--- config.mk ---
export PLATFORM = asap7
export DESIGN_NAME = spi_master_tx
export DESIGN_NICKNAME = d
export VERILOG_FILES = /design/src/rtl/spi_master_tx.sv
export SDC_FILE = /design/constraint.sdc
export NUM_CORES = 1
export LEC_CHECK = 0
export BUFFER_PORTS_ARGS = -buffer_cell BUFx3_ASAP7_75t_R
export CORE_ASPECT_RATIO = 0.6
export CORE_UTILIZATION = 45
export CORNER = BC
export DETAILED_ROUTE_END_ITERATION = 8
export GPL_TIMING_DRIVEN = 0
export HOLD_SLACK_MARGIN = 5.0
export PLACE_DENSITY = 0.66
export SYNTH_ARGS = -nofsm -noshare
export SYNTH_HDL_FRONTEND = slang
export SYNTH_SLANG_ARGS = --single-unit
--- constraint.sdc ---
# times in ps, capacitances in fF
create_clock -name clkb -period 170 [get_ports clkb]
set_clock_uncertainty 10 [all_clocks]
set_input_delay 17 -clock clkb [delete_from_list [all_inputs] [get_ports clkb]]
set_output_delay 17 -clock clkb [all_outputs]
set_load 1 [all_outputs]
--- src/rtl/spi_master_tx.sv ---
// SPI-style frame transmitter: launches an LSB-first frame on a start rising edge,
// strobes send for DATA_W cycles, idles GAP_CYCLES cycles, then pulses done.
module spi_master_tx #(
  parameter int unsigned DATA_W     = 3,
  parameter int unsigned GAP_CYCLES = 2
) (
  input  logic              clkb,
  input  logic              reset,
  input  logic              start,
  input  logic              sel_in,
  input  logic [DATA_W-1:0] data_in,
  output logic              send,
  output logic              slave_select,
  output logic              MOSI,
  output logic              busy,
  output logic              done
);

  localparam int unsigned   CntW    = (DATA_W > 1) ? $clog2(DATA_W) : 1;
  localparam logic [CntW-1:0] LastBit = CntW'(DATA_W - 1);
  localparam logic [3:0]    LastGap = 4'(GAP_CYCLES - 1);

  typedef enum logic [1:0] {
    StIdle,
    StShift,
    StGap
  } state_e;

  state_e              state_q;
  logic                start_q;
  logic [DATA_W-1:0]   shreg_q;
  logic [CntW-1:0]     bit_cnt_q;
  logic [3:0]          gap_cnt_q;
  logic                send_q;
  logic                sel_q;
  logic                mosi_q;
  logic                busy_q;
  logic                done_q;

  logic                start_edge;
  logic [DATA_W-1:0]   shreg_nxt;

  assign start_edge = start & ~start_q;
  assign shreg_nxt  = shreg_q >> 1;

  always_ff @(posedge clkb or posedge reset) begin
    if (reset) begin
      state_q   <= StIdle;
      // Held high so a start level present at reset release is not taken as an edge.
      start_q   <= 1'b1;
      shreg_q   <= '0;
      bit_cnt_q <= '0;
      gap_cnt_q <= '0;
      send_q    <= 1'b0;
      sel_q     <= 1'b0;
      mosi_q    <= 1'b0;
      busy_q    <= 1'b0;
      done_q    <= 1'b0;
    end else begin
      start_q <= start;
      done_q  <= 1'b0;
      unique case (state_q)
        StIdle: begin
          if (start_edge) begin
            shreg_q   <= data_in;
            sel_q     <= sel_in;
            send_q    <= 1'b1;
            mosi_q    <= data_in[0];
            busy_q    <= 1'b1;
            bit_cnt_q <= '0;
            state_q   <= StShift;
          end
        end
        StShift: begin
          if (bit_cnt_q == LastBit) begin
            send_q    <= 1'b0;
            mosi_q    <= 1'b0;
            gap_cnt_q <= '0;
            state_q   <= StGap;
          end else begin
            bit_cnt_q <= bit_cnt_q + CntW'(1);
            shreg_q   <= shreg_nxt;
            mosi_q    <= shreg_nxt[0];
          end
        end
        StGap: begin
          if (gap_cnt_q == LastGap) begin
            done_q  <= 1'b1;
            busy_q  <= 1'b0;
            state_q <= StIdle;
          end else begin
            gap_cnt_q <= gap_cnt_q + 4'd1;
          end
        end
        default: state_q <= StIdle;
      endcase
    end
  end

  assign send         = send_q;
  assign slave_select = sel_q;
  assign MOSI         = mosi_q;
  assign busy         = busy_q;
  assign done         = done_q;

  // Frame-level invariants: strobe only inside a busy window, completion only after it.
  a_send_busy: assert property (@(posedge clkb) disable iff (reset) send |-> busy);
  a_done_idle: assert property (@(posedge clkb) disable iff (reset) done |-> !busy);
  a_mosi_quiet: assert property (@(posedge clkb) disable iff (reset) !send |-> !MOSI);

endmodule

; After elaboration in Yosys (flattened, before gate mapping)
; Index checks and enable logic that the tools add are counted.
[op_classes]
reduce_logical = 11
order_cmp = 0
n_bitwise = 2
add_sub_neg = 2
eq_ne = 9
mul = 0
shift = 0
n_div = 0
n_mux = 23
[op_table]
columns = cell, n
row1 = 3-bit AND reduction, 5
row2 = 2-bit two-way mux, 5
row3 = "2-bit != test, second input constant", 5
row4 = 4-bit two-way mux, 2
row5 = 4-bit one-hot mux with 2 select lines, 1
row6 = 1-bit two-way mux, 7
row7 = 3-bit two-way mux, 2
row8 = 1-bit one-hot mux with 2 select lines, 3
row9 = 2-bit one-hot mux with 3 select lines, 1
row10 = 3-bit one-hot mux with 2 select lines, 1
row11 = 2-bit nonzero test, 3
row12 = "4-bit by 1-bit adder with 4-bit output, second input constant", 1
row13 = "2-bit equality test, second input constant", 2
row14 = "4-bit by 1-bit equality test with 1-bit output, second input constant", 1
row15 = 2-bit one-hot mux with 2 select lines, 1
row16 = 2-bit AND reduction, 2
row17 = "2-bit by 1-bit adder with 2-bit output, second input constant", 1
row18 = "2-bit by 1-bit equality test with 1-bit output, second input constant", 1
row19 = 2-bit logical NOT, 1
row20 = 1-bit bitwise AND, 1
row21 = 1-bit NOT, 1
[totals]
ff_bits = 17
latch_bits = 0
ramBits = 0
n_memories = 0
mem_bits_ro = 0
elab_cells = 57

; Depth between registers and ports, before layout
; Gate-level depths: netlist of run 1.
[depth]
word_depth = 4
mapped_depth = 5
mapped_depth_nobuf = 4

; Worst setup path before layout of run 1
; No wires, ideal clock.
[synth_path]
path_kind = flip-flop to flip-flop
start = register state_q[1]
end = register bit_cnt_q[1]
slack_ps = 21.4
path_stages_with_launch = 6
path_buffers = 1
synth_period_minus_slack_ps = 148.6
arrival_ps = 123.9
required_ps = 145.3
cell_sequence = DFFASRHQNx1 > BUFx6f > AND3x4 > NAND2x2 > OA21x2 > AO21x1
[synth_between]
elab_chain_len = 3
word_cells_on_any_way = 7
cone_classes = eq/ne: 3 / mux: 1 / reduce/logical: 3
[synth_lines]
columns = item, line
row1 = "start, declared", 29  ; state_e state_q;
row2 = "start signal, assigned", 48  ; state_q <= StIdle;
row3 = "start signal, assigned", 71  ; state_q <= StShift;
row4 = "start signal, assigned", 79  ; state_q <= StGap;
row5 = 2-bit by 1-bit equality test with 1-bit output / 2-bit logical NOT (equally long branches), 62  ; unique case (state_q)
row6 = 2-bit != test (no source line) / 2-bit nonzero test (equally long branches), n/a
row7 = 3-bit AND reduction (no source line), n/a
row8 = "end signal, assigned", 81  ; bit_cnt_q <= bit_cnt_q + CntW'(1);
row9 = "end, declared", 32  ; logic [CntW-1:0] bit_cnt_q;
; Parallel ways exist; a longest one is shown, timed or not.
; A chain may end at the register's enable or synchronous reset.

; Final worst setup path of run 1
; Ends and elaborated chain as after synthesis.

==> results of run 1 <==
[state kept, by name, summed over array words and instances (netlist names)]
register,cells
state_q,2
done,1
shreg_q,2
busy,1
gap_cnt_q,4
MOSI,1
send,1
bit_cnt_q,2
start_q,1
slave_select,1
[tightest hold or removal path, cell delays in order]
cell and delay [ps]:
BUFx2 10, BUFx3 11, INVx1 38
[per-layer routing]
metal / routed length, um / track usage (%) / part of all wire [%] / up-vias
M6: 0 / 0 / 0 / 0
M7: 0 / 0 / 0 / -
M1: - / - / - / 349
M2: 88 / 12.4 / 40 / 475
M4: 20 / 2.68 / 9.2 / 9
M3: 104 / 11.9 / 48 / 51
M5: 5 / 1.31 / 2.3 / 0
[where the power goes]
part / switching (uW) / internal [uW] / total [uW]
clock: 44.4 / 50.2 / 94.6
combinational: 189 / 185 / 374
sequential: 32.6 / 194 / 226
total: 266 / 429 / 695
[worst paths after layout]
path	startpoint	to	slack, ps	cells past startpoint
min reg2reg	busy	busy	28	1
max reg2reg	state_q[1]	bit_cnt_q[1]	10	5
max in group asynchronous	reset	start_q	103	3
min	reset	shreg_q[1]	5	3
max	state_q[1]	bit_cnt_q[1]	10	5
min in group clkb	data_in[2]	shreg_q[2]	8	5
[per-stage QoR]
| stage | power (uW) | instance area (um^2) | worst slack (ps) | util [%] |
|---|---|---|---|---|
| detailed placement | 598 | 14.9 | 14.7 | 58.5 |
| CTS | 695 | 16.0 | 11.3 | 62.6 |
| global placement | 594 | 14.9 | 15.0 | 58.5 |
| finish | 695 | 16.0 | 10.3 | 62.6 |
| floorplan | 537 | 13.1 | 21.4 | - |
| global route | 720 | 16.0 | 6.36 | 62.6 |
[area by class of cell]
type | count | area, um^2 | share of cell area (%)
Multi-Input combinational cell | 50 | 5.18 | 32.4
Tie cell | 16 | 0.700 | 4.38
Tap cell | 28 | 0.816 | 5.11
Timing Repair Buffer | 20 | 1.62 | 10.1
Sequential cell | 16 | 6.07 | 38.0
Clock buffer | 4 | 0.394 | 2.47
Buffer | 3 | 0.379 | 2.37
Inverter | 17 | 0.816 | 5.11
[cells by family after synthesis]
| kind of cell | after synthesis |
|---|---|
| compound gates | 26 |
| buf+inv | 20 |
| flops | 16 |
| other cells | 1 |
| simple gates | 24 |
[placed cells by master (no fill, tap or decap), types with 2 or more instances in the layout]
cell type | Yosys | layout
BUFx2 | 0 | 12
AND2x2 | 4 | 4
AOI21x1 | 2 | 2
NOR2x1 | 2 | 2
NAND2x1 | 3 | 3
TIEHIx1 | 1 | 16
DFFASRHQNx1 | 16 | 16
OA21x2 | 5 | 5
INVx1 | 16 | 16
AND4x2 | 2 | 2
OR4x1 | 2 | 2
BUFx6f | 2 | 2
OAI21x1 | 7 | 7
AO21x1 | 9 | 9
AND3x1 | 6 | 6
OR3x1 | 2 | 2
BUFx3 | 1 | 12
[repair_timing]
action | 4_1_cts | 5_1_grt
setup buffers | 0 | 0
hold endpoints to repair | 20 | 0
hold buffers | 9 | 0
==> impl_metrics.json, run 1 <==
{
  "leakage_uw": 0.00803,
  "cp.required_ps": 180,
  "drtIter0Drc": 11,
  "fin_crit_ps": 160,
  "die_width_um": 8.80,
  "yosys.area_share.simple_pct": 19.3,
  "wl_per_cell_um": 1.42,
  "vias": 884,
  "dpl.cell_count": 141,
  "clock-sinks": 16,
  "root_buffer": "BUFx2",
  "synth_top_area_share_pct": 48.6,
  "crit_buf_inv": 1,
  "holdWs_ps": 5.32,
  "synth.area.top_cells": "DFFASRHQNx1 49%, OAI21x1 6.5%, AO21x1 6.3%, INVx1 5.6%, AND3x1 4.2%",
  "crit_slowest_cell": "DFFASRHQNx1",
  "tightestPinTransition_ps": 102,
  "yosys_register_bits": 16,
  "fmax_ghz": 6.26,
  "synthCells": 87,
  "cts_buffers": 3,
  "synth_top_area_cell": "DFFASRHQNx1",
  "critPathTopFamily": "flip-flops",
  "synth_comb_area_leader": "compound AO/OA/AOI/OAI gates",
  "dp_hpwl_um": 164,
  "synth_common_cells": "16 x DFFASRHQNx1, 16 x INVx1, 9 x AO21x1",
  "ir_worst_vdd_mv": 7.37,
  "first_pass_iters": 2,
  "grt_pass1_wl_um": 380,
  "rows": 14,
  "rsz0062_at_grt": "false",
  "slew_violations": 0,
  "setup_viol": 0,
  "min_period_over_period_pct": 94.0,
  "cts_tree": "done",
  "grt_max_degree": 17,
  "synth_compound_area_share_pct": 22.2,
  "n_antenna_cell": 0,
  "drtAntennaViolNets": 0,
  "hold_path.class": "input pin to asynchronous set/reset pin",
  "hold_viol_final": 0,
  "io_pins": 12,
  "h-tree-depth": 1,
  "post_cts_resized": 0,
  "core-area_um2": 25.5,
  "drive_above_1_share_pct": 35.7,
  "async_flop_share_pct": 100,
  "tns_ps": 0,
  "path_clk_slew_ps": 20,
  "grt_pass1_vias": 893,
  "start_kind": "flip-flop",
  "die_height_um": 6.08,
  "die_area_um2": 53.5,
  "yosys_warnings": 1,
  "clockBufferDepth": 2,
  "gp_congestion": 0.470,
  "outcome": "complete, no violations",
  "max_cap_viol_count": 0,
  "syn_avg_cell_area_um2": 0.143,
  "instances_no_fill": 154,
  "critPathMaxFanout": 8,
  "synthToLayoutAreaGrowth_pct": 27.9,
  "cp_cell_sequence": "BUFx6f, AND3x4, NAND2x2, OA21x2, AO21x1",
  "synthAdderAreaFrac_pct": 0,
  "grt-ovfl-total": 0,
  "ys_types": 23,
  "cp.arrival_ps": 170,
  "synth_xor_area_share_pct": 0,
  "fill_cells": 145,
  "worstSkewPairLatency_ps": 32,
  "drcViolationCount": 0,
  "portBuffers": 11,
  "power.density_nw_per_um2": 43500,
  "syn-cell-area_um2": 12.5,
  "max_stage_delay_ps": 44,
  "ys.flop_type": "DFFASRHQNx1",
  "num-nets-final": 134,
  "end_kind": "flip-flop",
  "wl_um": 218,
  "grt_usage_pct": 5.82,
  "start_util_pct": 48.9,
  "via_per_inst": 5.74,
  "synth-seq-area-share_pct": 48.6,
  "max_slew_margin_pct": 68.2,
  "path_class": "flip-flop to flip-flop"
}
No activity file was read; power rests on OpenSTA's default activity.
==> run 2, diff against run 1 <==
Settings changed: ABC_AREA from default to 1, SLEW_MARGIN from default to 15.
==> run 2 against run 1 <==
Compared with the run above:
- non-clock buffer count shrank 1
- largest cell class is now multi-input gates
- final area grew 7.3%
- core utilization shrank 2.3 points
==> impl_metrics.json, run 2 <==
{
  "slew_violations": 0,
  "grt_pass1_vias": 816,
  "grt_max_degree": 17,
  "cts_buffers": 3,
  "drcViolationCount": 0,
  "dp_hpwl_um": 156,
  "reg2reg_slack_ps": 3,
  "drtAntennaViolNets": 0,
  "max_cap_viol_count": 0,
  "tightestPinTransition_ps": 100,
  "io_pins": 12,
  "portBuffers": 11,
  "cts_tree": "done",
  "start_util_pct": 47.6,
  "wl_per_cell_um": 1.22,
  "min_period_over_period_pct": 98.2,
  "cp_cell_sequence": "AND2x2, NAND2x2, NAND2x2, OAI21x1",
  "synthToLayoutAreaGrowth_pct": 26.5,
  "synth_common_cells": "16 x DFFASRHQNx1, 16 x NAND2x1, 15 x INVx1",
  "setup_viol": 0,
  "path_clk_slew_ps": 20,
  "core-area_um2": 28.4,
  "start_kind": "flip-flop",
  "clockBufferDepth": 2,
  "fmax_ghz": 5.99,
  "post_cts_resized": 0,
  "rows": 15,
  "regMostFlops": "gap_cnt_q",
  "max_slew_margin_pct": 68.6,
  "fill_cells": 155,
  "gp_congestion": 0.471,
  "n_antenna_cell": 0,
  "synthCells": 95,
  "clock-sinks": 16,
  "ir_worst_vdd_mv": 7.77,
  "h-tree-depth": 1,
  "syn-cell-area_um2": 13.5,
  "max_stage_delay_ps": 65,
  "die_width_um": 9.08,
  "vias": 888,
  "critPathMaxFanout": 6,
  "cp.required_ps": 180,
  "num-nets-final": 144,
  "grt_pass1_wl_um": 340,
  "rsz0062_at_grt": "false",
  "path_class": "flip-flop to flip-flop",
  "hold_path.class": "input pin to asynchronous set/reset pin",
  "yosys_register_bits": 16,
  "power.density_nw_per_um2": 39700,
  "worstSkewPairLatency_ps": 32,
  "grt_usage_pct": 4.97,
  "die_height_um": 6.25,
  "root_buffer": "BUFx2",
  "first_pass_iters": 2,
  "final_cell_mix": "16 x DFFASRHQNx1, 16 x TIEHIx1, 16 x NAND2x1",
  "end_kind": "flip-flop",
  "synth_top_area_cell": "DFFASRHQNx1",
  "fin_crit_ps": 167,
  "drive_above_1_share_pct": 33.3,
  "synth.area.top_cells": "DFFASRHQNx1 45%, NAND2x1 10%, OAI21x1 7.8%, NAND2x2 7.5%, NAND3x1 5.9%",
  "grt-ovfl-total": 0,
  "drtIter0Drc": 19,
  "crit_slowest_cell": "DFFASRHQNx1",
  "wl_um": 202,
  "largest_reg_flops": 4,
  "crit_top_cell": "NAND2x2",
  "async_flop_share_pct": 100,
  "synth-seq-area-share_pct": 44.8,
  "via_per_inst": 5.38,
  "tns_ps": 0,
  "yosys_warnings": 1,
  "ys.flop_type": "DFFASRHQNx1",
  "leakage_uw": 0.00871,
  "die_area_um2": 56.8,
  "hold_viol_final": 0,
  "syn_avg_cell_area_um2": 0.143,
  "synth_top_area_share_pct": 44.8,
  "cp.arrival_ps": 177,
  "holdWs_ps": 6.53,
  "ys_types": 19,
  "outcome": "complete, no violations"
}
-- run 2: cell types whose count changed in the layout (fill, tap and decap cells not counted), moves of 3 or more --
cell,previous run,this run
NAND2x1,3,16
AO21x1,9,3
NAND3x1,0,5
OA21x2,5,0
NOR2x1,2,5
NAND2x2,1,7
AND3x1,6,1
-- run 2: per-layer routing --
layer | GRT usage (%) | part of all wire [%] | wire, um | vias up
M1 | - | - | - | 356
M2 | 11.7 | 43 | 87 | 478
M3 | 8.91 | 45 | 90 | 45
M4 | 2.93 | 11 | 22 | 9
M5 | 0.838 | 0.99 | 2 | 0
M6 | 0 | 0 | 0 | 0
M7 | 0 | 0 | 0 | -
-- run 2: final timing paths --
path / start / to / depth (start not counted)
max: state_q[0] / bit_cnt_q[1] / 4
min: reset / gap_cnt_q[2] / 3
max reg2reg: state_q[0] / bit_cnt_q[1] / 4
min reg2reg: busy / busy / 1
max in group asynchronous: reset / start_q / 3
min in group clkb: sel_in / slave_select / 4
-- run 2: timing repair --
| item | in CTS | in global routing |
|---|---|---|
| hold endpoints to repair | 20 | 0 |
| setup buffers | 0 | 1 |
| setup endpoints to repair | 0 | 8 |
| hold buffers | 10 | 0 |
-- run 2: cell type report --
type | count | area (um^2) | area share [%]
tie cells | 16 | 0.700 | 4.09
multi-input cells | 59 | 6.50 | 38.0
inverters | 19 | 0.933 | 5.45
flip-flops and latches | 16 | 6.07 | 35.4
repair buffers | 22 | 1.84 | 10.7
well taps | 30 | 0.875 | 5.11
clock buffers | 3 | 0.219 | 1.28
-- run 2: logic make-up (layout without fill, tap and decap cells) --
logic type      after synthesis  in the layout  share of synthesized area, %
buf+inv                      19             44                          6.89
other cells                   1             16                         0.323
simple gates                 43             43                          34.9
flops                        16             16                          44.8
compound gates               16             16                          13.1
-- run 2: worst max-delay path, delay by kind of cell (launching register included) --
family	cells	cell delay (ps)
AO/OA/AOI/OAI	1	12
flip-flops	1	65
AND/OR/NAND/NOR	3	65
-- run 2: stage by stage --
stage / utilization [%] / cells / setup slack (ps) / total power [uW] / instance area [um^2]
CTS: 59.7 / 164 / 0.0869 / 673 / 17.0
global placement: 56.4 / 151 / 3.02 / 600 / 16.0
finish: 60.3 / 165 / 3.05 / 680 / 17.1
floorplan: - / 110 / 10.6 / 550 / 14.2
global route: 60.3 / 165 / 0.107 / 704 / 17.1
detailed placement: 56.4 / 151 / 2.85 / 603 / 16.0
-- run 2: power breakdown --
group / total (uW) / internal (uW) / switching (uW)
sequential: 243 / 193 / 50.3
combinational: 372 / 146 / 225
clock: 65.0 / 24.1 / 40.9
